File: src/rtl/mem_port_arbiter.sv
`default_nettype none
// ============================================================================
// Module   : mem_port_arbiter
// Brief    : Two-port round-robin arbiter for one shared memory, with a bounded
//            bus lock and a one-cycle registered read-valid return path.
// Revision : 1.0
// ============================================================================
module mem_port_arbiter #(
    parameter int ADDR_W   = 8,
    parameter int DATA_W   = 16,
    parameter int LOCK_MAX = 8
) (
    input  logic              clock,
    input  logic              reset,

    input  logic              a_req,
    input  logic              a_we,
    input  logic              a_lock,
    input  logic [ADDR_W-1:0] a_addr,
    input  logic [DATA_W-1:0] a_wdata,
    output logic              a_gnt,
    output logic              a_rvalid,

    input  logic              b_req,
    input  logic              b_we,
    input  logic              b_lock,
    input  logic [ADDR_W-1:0] b_addr,
    input  logic [DATA_W-1:0] b_wdata,
    output logic              b_gnt,
    output logic              b_rvalid,

    output logic [DATA_W-1:0] rdata,

    output logic              mem_enable,
    output logic              mem_write_enable,
    output logic [ADDR_W-1:0] mem_address,
    output logic [DATA_W-1:0] mem_write_data,
    input  logic [DATA_W-1:0] mem_read_data
);

    localparam logic [1:0] S_NONE  = 2'd0;
    localparam logic [1:0] S_OWN_A = 2'd1;
    localparam logic [1:0] S_OWN_B = 2'd2;

    localparam logic       c_PORT_A   = 1'b0;
    localparam logic       c_PORT_B   = 1'b1;
    localparam logic [7:0] c_LOCK_MAX = 8'(LOCK_MAX);

    logic       r_rr_last;
    logic [1:0] r_owner;
    logic [7:0] r_lock_cnt;
    logic [1:0] r_rd_pend;

    logic       w_gnt_a;
    logic       w_gnt_b;
    logic       w_win_lock;
    logic [1:0] w_win_state;
    logic [7:0] w_cnt_inc;
    logic [1:0] w_owner_nxt;
    logic [7:0] w_cnt_nxt;

    // An owner that stops requesting simply falls through to normal arbitration.
    always_comb begin
        w_gnt_a = 1'b0;
        w_gnt_b = 1'b0;
        if (!reset) begin
            if (r_owner == S_OWN_A && a_req) begin
                w_gnt_a = 1'b1;
            end else if (r_owner == S_OWN_B && b_req) begin
                w_gnt_b = 1'b1;
            end else if (a_req && b_req) begin
                if (r_rr_last == c_PORT_B) begin
                    w_gnt_a = 1'b1;
                end else begin
                    w_gnt_b = 1'b1;
                end
            end else if (a_req) begin
                w_gnt_a = 1'b1;
            end else if (b_req) begin
                w_gnt_b = 1'b1;
            end
        end
    end

    always_comb begin
        mem_enable       = 1'b0;
        mem_write_enable = 1'b0;
        mem_address      = '0;
        mem_write_data   = '0;
        if (w_gnt_a) begin
            mem_enable       = 1'b1;
            mem_write_enable = a_we;
            mem_address      = a_addr;
            mem_write_data   = a_wdata;
        end else if (w_gnt_b) begin
            mem_enable       = 1'b1;
            mem_write_enable = b_we;
            mem_address      = b_addr;
            mem_write_data   = b_wdata;
        end
    end

    assign w_win_lock  = (w_gnt_a & a_lock) | (w_gnt_b & b_lock);
    assign w_win_state = w_gnt_a ? S_OWN_A : S_OWN_B;
    assign w_cnt_inc   = (r_owner == w_win_state) ? (r_lock_cnt + 8'd1) : 8'd1;

    // Reaching the hold limit releases immediately; rr_last then points at the
    // releasing port so the other side wins the following contested cycle.
    always_comb begin
        w_owner_nxt = S_NONE;
        w_cnt_nxt   = 8'd0;
        if (w_win_lock && (w_cnt_inc < c_LOCK_MAX)) begin
            w_owner_nxt = w_win_state;
            w_cnt_nxt   = w_cnt_inc;
        end
    end

    always_ff @(posedge clock) begin
        if (reset) begin
            r_rr_last  <= c_PORT_B;
            r_owner    <= S_NONE;
            r_lock_cnt <= 8'd0;
            r_rd_pend  <= 2'b00;
        end else begin
            if (w_gnt_a) begin
                r_rr_last <= c_PORT_A;
            end else if (w_gnt_b) begin
                r_rr_last <= c_PORT_B;
            end
            r_owner    <= w_owner_nxt;
            r_lock_cnt <= w_cnt_nxt;
            r_rd_pend  <= {w_gnt_b & ~b_we, w_gnt_a & ~a_we};
        end
    end

    assign a_gnt    = w_gnt_a;
    assign b_gnt    = w_gnt_b;
    assign a_rvalid = r_rd_pend[0] & ~reset;
    assign b_rvalid = r_rd_pend[1] & ~reset;
    assign rdata    = mem_read_data;

endmodule
`default_nettype wire

File: config.mk
export PLATFORM = ihp-sg13g2
export DESIGN_NAME = mem_port_arbiter
export DESIGN_NICKNAME = d
export VERILOG_FILES = /design/src/rtl/mem_port_arbiter.sv
export SDC_FILE = /design/constraint.sdc
export NUM_CORES = 1
export LEC_CHECK = 0
export BUFFER_PORTS_ARGS = -buffer_cell sg13g2_buf_2
export CORE_MARGIN = 20
export CORE_UTILIZATION = 36
export CTS_CLUSTER_DIAMETER = 200
export DETAILED_ROUTE_END_ITERATION = 10
export PLACE_DENSITY = 0.82
export SYNTH_ARGS = -nofsm -noshare
export SYNTH_HDL_FRONTEND = slang
export SYNTH_SLANG_ARGS = --single-unit
File: constraint.sdc
create_clock -name clock -period 1.13 [get_ports clock]
set_clock_uncertainty 0.05 [all_clocks]
set_input_delay 0.0565 -clock clock [delete_from_list [all_inputs] [get_ports clock]]
set_output_delay 0.0565 -clock clock [all_outputs]
set_load 0.005 [all_outputs]
==> results of run 1 <==
==> flip-flops by register name (all words and copies together) (netlist names) <==
signal / flops
r_lock_cnt: 8
r_owner: 2
r_rd_pend: 2
r_rr_last: 1
==> cells in the mapped netlist (all sizes together) <==
library cell,instances,area [um2]
inv,27,147
or2,1,9.07
xnor2,1,14.5
nor2b,7,63.5
dfrbpq,13,637
nor2,3,21.8
nand2b,5,45.4
tiehi,1,7.26
nor3,3,27.2
buf,23,174
nand2,2,14.5
a221oi,3,43.5
xor2,1,14.5
a21oi,1,9.07
nand3,1,9.07
nand4,1,10.9
and2,3,27.2
nor4,3,32.7
o21ai,1,9.07
tielo,1,7.26
a22oi,27,293
==> power breakdown <==
part           total (mW)  internal (mW)  switching (mW)
clock               0.143         0.0559          0.0870
combinational       0.311          0.185           0.126
sequential          0.645          0.636         0.00915
==> path summary, 6_finish.rpt <==
kind / start / endpoint / slack (ps) / cells past startpoint
min: mem_read_data[11] / rdata[11] / 60 / 0
max reg2reg: r_owner[1]$_SDFF_PP0_ / r_owner[0]$_SDFF_PP0_ / 40 / 8
max: r_owner[1]$_SDFF_PP0_ / mem_write_data[11] / -100 / 8
min reg2reg: r_lock_cnt[2]$_SDFF_PP0_ / r_lock_cnt[2]$_SDFF_PP0_ / 310 / 2
==> through the flow <==
stage	util [%]	cells	area, um2	TNS (ps)	power (mW)
after floorplan	-	144	1730	0	0.764
after global placement	57.8	219	2480	0	0.905
after detailed placement	57.8	219	2480	0	0.910
after CTS	62.5	231	2680	-1490	1.08
after global routing	64.5	236	2770	-3670	1.15
final	64.5	236	2770	-1340	1.10
==> per-layer routing <==
layer   track usage (%)  wire (um)  vias to the layer above
Metal1                -          -                      622
Metal2             21.2       3680                      503
Metal3             7.74       1780                       41
Metal4                0        235                        5
Metal5                0         16                        -
==> final cells by class <==
class | count | area, um2 | share of cell area (%)
repair buffers | 111 | 1170 | 42.2
multi-input cells | 63 | 650 | 23.5
flip-flops and latches | 13 | 640 | 23.1
inverters | 27 | 147 | 5.31
tie cells | 18 | 131 | 4.72
clock buffers | 3 | 27.2 | 0.984
clock inverters | 1 | 5.44 | 0.197
==> cells by family (layout without fill, tap and decap cells) <==
group	count (synthesis)	count (layout)	share of synthesized area (%)
buf+inv	50	142	19.9
compound gates	32	32	21.9
simple gates	29	29	16.2
flops	13	13	39.4
other cells	2	18	0.897
xor+xnor	2	2	1.79
==> critical path, cell delays in order, from the launching register on <==
cell and delay, ps:
dfrbpq_2 210, nor2b_2 80, a221oi_1 140, buf_2 140
buf_8 90, buf_16 70, a22oi_1 90, inv_1 50
buf_2 80
==> timing repair <==
item | CTS | global route
gates resized for setup | 13 | 8
hold buffers | 3 | 0
cloned | 0 | 0
pin swaps | 18 | 8
setup buffers | 5 | 5
endpoints found under the hold margin | 3 | 0
setup endpoints to repair | 28 | 32
==> flow_metrics.py, run 1 <==
metrics = {
    "flow_run": {
        "maxCapViolCount": 0,
    },
    "setup_path": {
        "crit_required_ps": 1020,
        "crit_type": "reg -> out",
        "cp.arrival_ps": 1120,
        "start_kind": "register",
        "path_max_fanout": 8,
        "endpoint_kind": "primary output",
    },
    "clocking": {
        "clock-root-buffer": "buf_2",
        "h-tree-depth": 1,
        "clock_sinks": 13,
        "clk_latency_ps": 170,
        "clk_pin_slew_ps": 70,
        "cts_buffers": 3,
        "clockBufferDepth": 2,
        "cts_tree": "built",
    },
    "sta": {
        "fin_ws_ps": -95.9,
        "fanout_violations": 0,
        "rsz0062_at_grt": "true",
        "finalHoldViolations": 0,
        "final.min_clock_period_ps": 1230,
        "final_max_slew_viol_count": 0,
        "fin_crit_sh_pct": 108,
        "clock.fmax_mhz": 816,
        "setup_violations": 26,
        "timing.slew.headroom_pct": 92.2,
        "holdWs_ps": 63.0,
        "worst_pin_slew_ps": 196,
    },
    "routing": {
        "first_pass_iters": 5,
        "antenna_left": 0,
        "drt_first_iter_violations": 61,
        "vias": 1171,
        "wl_per_cell_um": 24.2,
        "drc": 0,
        "routed_wirelength_mm": 5.72,
        "drt-vias-per-instance": 4.96,
    },
    "global_routing": {
        "grt_max_degree": 9,
        "grt_pass1_wl_mm": 7.96,
        "antenna_found_initial": 0,
        "grt-ovfl-total": 0,
        "grt_pass1_vias": 1094,
        "grt_usage_pct": 6.78,
    },
    "min_path": {
        "hold_class": "in -> out",
    },
    "finish": {
        "drive_gt1_share_pct": 44.9,
        "diodes": 0,
        "fillCellCount": 237,
        "final_cell_mix": "buf_2, inv_1, a22oi_1",
        "nets": 309,
        "mostFrequentLayoutCell": "buf_2",
        "syn_to_final_growth_pct": 71.0,
    },
    "yosys": {
        "yosys_register_bits": 13,
        "synth.avg_cell_area_um2": 12.6,
        "netlist_area_mm2": 0.00162,
        "postSynthCellCount": 128,
        "ys_seq_area_share_pct": 39.4,
        "ys.warnings.count": 1,
        "synth_cell_type_count": 22,
    },
    "place": {
        "routabilityCongestion": 0.612,
        "place.detailed.hpwl_mm": 4.65,
        "io_buffers": 85,
        "preCtsSetupSlack_ps": 63.6,
    },
    "die": {
        "die_h_um": 107,
        "core.rowCount": 17,
        "dieWidth_um": 107,
        "ios": 118,
        "die_area_mm2": 0.0115,
        "nWellTaps": 0,
        "core_area_mm2": 0.00429,
        "initial_core_util_pct": 37.7,
    },
    "outcome": {
        "violations": "negative setup slack",
        "outcome": "finished, violations left",
    },
    "power": {
        "power_density_mw_per_mm2": 397,
        "ir_worst_vdd_mv": 8.69,
        "p_leak_nw": 117,
    },
}
(Power assumes the default switching activity.)
==> inputs of run 2 (changes only) <==
CTS_BUF_LIST = sg13g2_buf_16   (was unset)
RECOVER_POWER = 100   (was unset)
SETUP_SLACK_MARGIN = 0.5   (was unset)
==> flow_metrics.py, run 2 (synthesis results as in run 1) <==
metrics = {
    "power": {
        "p_leak_nw": 117,
        "p_int_mw": 1.20,
        "p_sw_share_pct": 17.4,
        "power_frac_comb_pct": 19.6,
        "switchingPower_mw": 0.252,
        "p_total_mw": 1.45,
        "seq_power_share_pct": 45.0,
        "power_density_mw_per_mm2": 522,
        "clock_power_share_pct": 35.4,
        "ir_worst_vdd_mv": 2.59,
    },
    "place": {
        "io_buffers": 85,
        "place.detailed.hpwl_mm": 4.59,
        "preCtsSetupSlack_ps": 24.9,
        "routabilityCongestion": 0.624,
        "placedCellCount": 217,
        "place_area_mm2": 0.00243,
    },
    "setup_path": {
        "path_cells": "nor2b_1 -> a221oi_1 -> buf_1 -> buf_2 -> a22oi_1 -> buf_1 -> nor3_1",
        "start_kind": "register",
        "crit_required_ps": 1070,
        "crit_type": "reg -> reg",
        "path_common_cell": "buf_1",
        "path_max_fanout": 4,
        "r2r-end": "r_owner[1]$_SDFF_PP0_",
        "reg2reg_from": "r_owner[1]$_SDFF_PP0_",
        "path_buf_inv": 3,
        "endpoint_kind": "register",
        "slowest_delay_ps": 190,
        "r2r_cells": 7,
        "path_delay_family": "buffers and inverters",
        "crit_slowest_cell": "dfrbpq_2",
        "crit_start": "r_owner[1]$_SDFF_PP0_",
        "cp.arrival_ps": 1150,
        "r2r_setup_slack_ps": -80,
    },
    "clocking": {
        "clock-root-buffer": "buf_16",
        "cts_tree": "built",
        "cts_buffers": 3,
        "h-tree-depth": 1,
        "clock_sinks": 13,
        "clk_latency_ps": 120,
        "clk_pin_slew_ps": 20,
        "clockBufferDepth": 2,
    },
    "routing": {
        "routed_wirelength_mm": 5.52,
        "drt-vias-per-instance": 4.83,
        "antenna_left": 0,
        "vias": 1126,
        "wl_per_cell_um": 23.7,
        "wl_metal3_mm": 1.85,
        "first_pass_iters": 4,
        "drt_first_iter_violations": 79,
        "metal2Wirelength_mm": 3.53,
        "wl_metal4_um": 143,
        "drc": 0,
    },
    "sta": {
        "worst_pin_slew_ps": 210,
        "timing.slew.headroom_pct": 91.6,
        "final.min_clock_period_ps": 1210,
        "setup_violations": 30,
        "final_max_slew_viol_count": 0,
        "setup_tns_ps": -857,
        "fanout_violations": 0,
        "finalHoldViolations": 0,
        "fin_crit_sh_pct": 107,
        "fin_ws_ps": -79.0,
        "rsz0062_at_grt": "true",
        "clock.fmax_mhz": 827,
    },
    "finish": {
        "syn_to_final_growth_pct": 71.6,
        "seq_area_um2": 640,
        "final_cell_count_no_fill": 233,
        "nets": 306,
        "diodes": 0,
        "regMostFlops": "r_lock_cnt",
        "drive_gt1_share_pct": 44.6,
        "mostFrequentLayoutCell": "buf_2",
        "reg.largest.list": "r_lock_cnt x8, r_owner x2, r_rd_pend x2",
        "largest_register_ffs": 8,
        "multi_input_area_um2": 660,
        "fillCellCount": 234,
        "fin_area_mm2": 0.00278,
        "final_cell_mix": "buf_2, inv_1, a22oi_1",
    },
    "global_routing": {
        "antenna_found_initial": 0,
        "grt_usage_pct": 6.48,
        "grt_pass1_wl_mm": 7.69,
        "grt_pass1_vias": 1041,
        "grt-ovfl-total": 0,
        "grt_max_degree": 9,
    },
    "min_path": {
        "whs_path_depth": 2,
        "hp-start": "a_we",
        "min_to": "r_rd_pend[0]$_SDFF_PP0_",
        "hold_class": "in -> reg",
    },
    "die": {
        "core.rowCount": 17,
        "nWellTaps": 0,
        "core_area_mm2": 0.00429,
        "dieWidth_um": 107,
        "die_h_um": 107,
        "ios": 118,
        "die_area_mm2": 0.0115,
        "initial_core_util_pct": 37.7,
    },
    "outcome": {
        "violations": "negative setup slack",
        "outcome": "finished, violations left",
    },
    "flow_run": {
        "maxCapViolCount": 0,
    },
}
-- run 2: changes by cell type in the layout (fill, tap and decap cells not counted), sizes merged --
| cell | delta |
|---|---|
| dlygate4sd3 | -3 |
-- run 2: what timing repair did --
item / CTS / global route
pin swaps: 4 / 17
hold endpoints to repair: 0 / 0
hold buffers: 0 / 0
gates resized for setup: 16 / 6
setup endpoints to repair: 36 / 36
setup buffers: 8 / 4
-- run 2: worst max-delay path by stage --
stage / end / slack (ps) / cells past startpoint
floorplan: r_lock_cnt[1]$_SDFF_PP0_ / 220 / 5
global placement: mem_address[2] / 30 / 7
detailed placement: mem_write_data[11] / 20 / 7
CTS: r_lock_cnt[2]$_SDFF_PP0_ / -20 / 6
global route: r_lock_cnt[1]$_SDFF_PP0_ / -120 / 6
finish: r_owner[1]$_SDFF_PP0_ / -80 / 7
-- run 2: final cells by class --
type	count	share of cell area [%]
clock buffers	3	4.90
clock inverters	1	0.196
inverters	27	5.29
multi-input cells	63	23.8
flip-flops and latches	13	23.1
tie cells	18	4.70
repair buffers	108	38.1
-- run 2: routing by layer --
metal / part of all wire [%] / vias up / GRT usage [%]
Metal1: - / 616 / -
Metal2: 64 / 486 / 20.0
Metal3: 33 / 24 / 7.58
Metal4: 2.6 / 0 / 0
Metal5: 0 / - / 0
-- run 2: power groups by stage --
stage | sequential [mW] | combinational, mW | clock (mW)
2_1_floorplan | 0.653 | 0.115 | 0
3_3_place_gp | 0.654 | 0.241 | 0
3_5_place_dp | 0.654 | 0.244 | 0
4_1_cts | 0.652 | 0.272 | 0.518
5_1_grt | 0.655 | 0.309 | 0.531
6_report | 0.653 | 0.284 | 0.514
-- run 2: worst reg2reg max path: cells and delay by family, from the launching register on --
family / cells / stage delay [ps]
AND/OR/NAND/NOR: 2 / 170
flip-flops: 1 / 190
buffers and inverters: 3 / 370
AO/OA/AOI/OAI: 2 / 300
-- run 2: through the flow --
step	hold WS (ps)	util, %
6_report	3.21	64.8
3_3_place_gp	63.0	56.8
3_5_place_dp	63.0	56.8
2_1_floorplan	59.3	-
5_1_grt	6.40	64.8
4_1_cts	1.71	63.4
==> inputs of run 3 (changes only) <==
HOLD_SLACK_MARGIN = 0.05   (was unset)
==> flow_metrics.py, run 3 (synthesis results as in run 1) <==
metrics = {
    "finish": {
        "final_cell_count_no_fill": 234,
        "nets": 307,
        "syn_to_final_growth_pct": 73.3,
        "mostFrequentLayoutCell": "buf_2",
        "drive_gt1_share_pct": 44.9,
        "final_cell_mix": "buf_2, inv_1, a22oi_1",
        "reg.largest.list": "r_lock_cnt x8, r_owner x2, r_rd_pend x2",
        "regMostFlops": "r_lock_cnt",
        "fin_area_mm2": 0.00281,
        "largest_register_ffs": 8,
        "diodes": 0,
    },
    "global_routing": {
        "grt_pass1_wl_mm": 7.74,
        "grt_usage_pct": 6.51,
        "grt_pass1_vias": 1048,
        "grt-ovfl-total": 0,
        "busiest_layer": "Metal2",
        "grtUsagemetal4_pct": 0,
        "antenna_found_initial": 0,
        "grt_max_degree": 9,
        "gr-usage-metal3_pct": 7.58,
        "metal2_usage_pct": 20.2,
    },
    "die": {
        "die_h_um": 107,
        "core.rowCount": 17,
        "initial_core_util_pct": 37.7,
        "die_area_mm2": 0.0115,
        "nWellTaps": 0,
        "core_area_mm2": 0.00429,
        "ios": 118,
        "dieWidth_um": 107,
    },
    "clocking": {
        "h-tree-depth": 1,
        "clk_pin_slew_ps": 20,
        "clk_latency_ps": 120,
        "cts_tree": "built",
        "cts_buffers": 3,
        "clock-root-buffer": "buf_16",
        "clock_sinks": 13,
        "clockBufferDepth": 2,
    },
    "outcome": {
        "violations": "negative setup slack",
        "outcome": "finished, violations left",
    },
    "power": {
        "power_density_mw_per_mm2": 519,
        "ir_worst_vdd_mv": 2.60,
        "p_leak_nw": 115,
    },
    "setup_path": {
        "crit_type": "reg -> reg",
        "r2r-end": "r_owner[1]$_SDFF_PP0_",
        "reg2reg_from": "r_owner[1]$_SDFF_PP0_",
        "path_max_fanout": 4,
        "endpoint_kind": "register",
        "crit_start": "r_owner[1]$_SDFF_PP0_",
        "crit_required_ps": 1070,
        "endpoint": "r_owner[1]$_SDFF_PP0_",
        "r2r_cells": 7,
        "cp.arrival_ps": 1120,
        "start_kind": "register",
        "r2r_setup_slack_ps": -60,
    },
    "place": {
        "place_area_mm2": 0.00243,
        "preCtsSetupSlack_ps": 24.9,
        "placedCellCount": 217,
        "place.detailed.hpwl_mm": 4.59,
        "routabilityCongestion": 0.624,
        "io_buffers": 85,
    },
    "sta": {
        "rsz0062_at_grt": "true",
        "final_max_slew_viol_count": 0,
        "fanout_violations": 0,
        "final.min_clock_period_ps": 1190,
        "clock.fmax_mhz": 844,
        "finalHoldViolations": 0,
        "worst_pin_slew_ps": 204,
        "timing.slew.headroom_pct": 91.9,
        "fin_crit_sh_pct": 105,
        "setup_violations": 23,
        "fin_ws_ps": -55.3,
    },
    "routing": {
        "drc": 0,
        "first_pass_iters": 4,
        "vias": 1143,
        "routed_wirelength_mm": 5.54,
        "drt_first_iter_violations": 93,
        "drt-vias-per-instance": 4.88,
        "antenna_left": 0,
        "wl_per_cell_um": 23.7,
    },
    "flow_run": {
        "maxCapViolCount": 0,
    },
    "min_path": {
        "hold_class": "in -> reg",
    },
}
[run 3: cell types whose count changed in the layout (fill, tap and decap cells not counted), sizes merged]
cell	previous run	this run
buf	111	110
dlygate4sd3	0	2
[run 3: worst max-delay path, stage by stage (launching register included)]
cell,delay (ps)
dfrbpq_2,190
nor2b_1,90
a221oi_1,170
buf_2,150
buf_2,90
a22oi_1,130
buf_1,100
nor3_1,80
[run 3: worst min path at each step]
| stage | slack (ps) | to | start | cells past startpoint |
|---|---|---|---|---|
| floorplan | 60 | r_rd_pend[0]$_SDFF_PP0_ | a_we | 1 |
| global placement | 60 | rdata[0] | mem_read_data[0] | 0 |
| detailed placement | 60 | rdata[0] | mem_read_data[0] | 0 |
| CTS | 40 | r_owner[0]$_SDFF_PP0_ | a_lock | 3 |
| global route | 60 | r_owner[0]$_SDFF_PP0_ | a_lock | 3 |
| finish | 50 | r_owner[0]$_SDFF_PP0_ | a_lock | 3 |
[run 3: area by class of cell]
cell class,instances,area (um2)
Fill cell,236,1480
Timing Repair Buffer,109,1090
Multi-Input combinational cell,63,660
Sequential cell,13,640
Inverter,27,147
Clock buffer,3,136
Tie cell,18,131
Clock inverter,1,5.44
[run 3: per-stage QoR]
step	power, mW	hold slack, ps	TNS [ps]	util [%]
after floorplan	0.767	59.3	0	-
after global placement	0.895	63.0	0	56.8
after CTS	1.45	40.9	-49.2	64.1
after detailed placement	0.899	63.0	0	56.8
final	1.46	45.8	-661	65.4
after global routing	1.50	55.9	-2480	65.4
[run 3: where the power goes]
part | internal (mW) | switching (mW)
Combinational | 0.169 | 0.119
Clock | 0.389 | 0.126
Sequential | 0.644 | 0.00948
[run 3: metal layers]
metal / wire length [um] / vias to the layer above
Metal5: 0 / -
Metal2: 3550 / 500
Metal1: - / 617
Metal4: 144 / 0
Metal3: 1850 / 26
[run 3: repair_timing]
item                                    4_1_cts  5_1_grt
gates cloned                                  0        0
hold buffers                                  2        0
endpoints found under the setup margin       36       36
endpoints found under the hold margin         3        0
gates resized for setup                      16        6
setup buffers                                 8        3
pin swaps                                     4       18
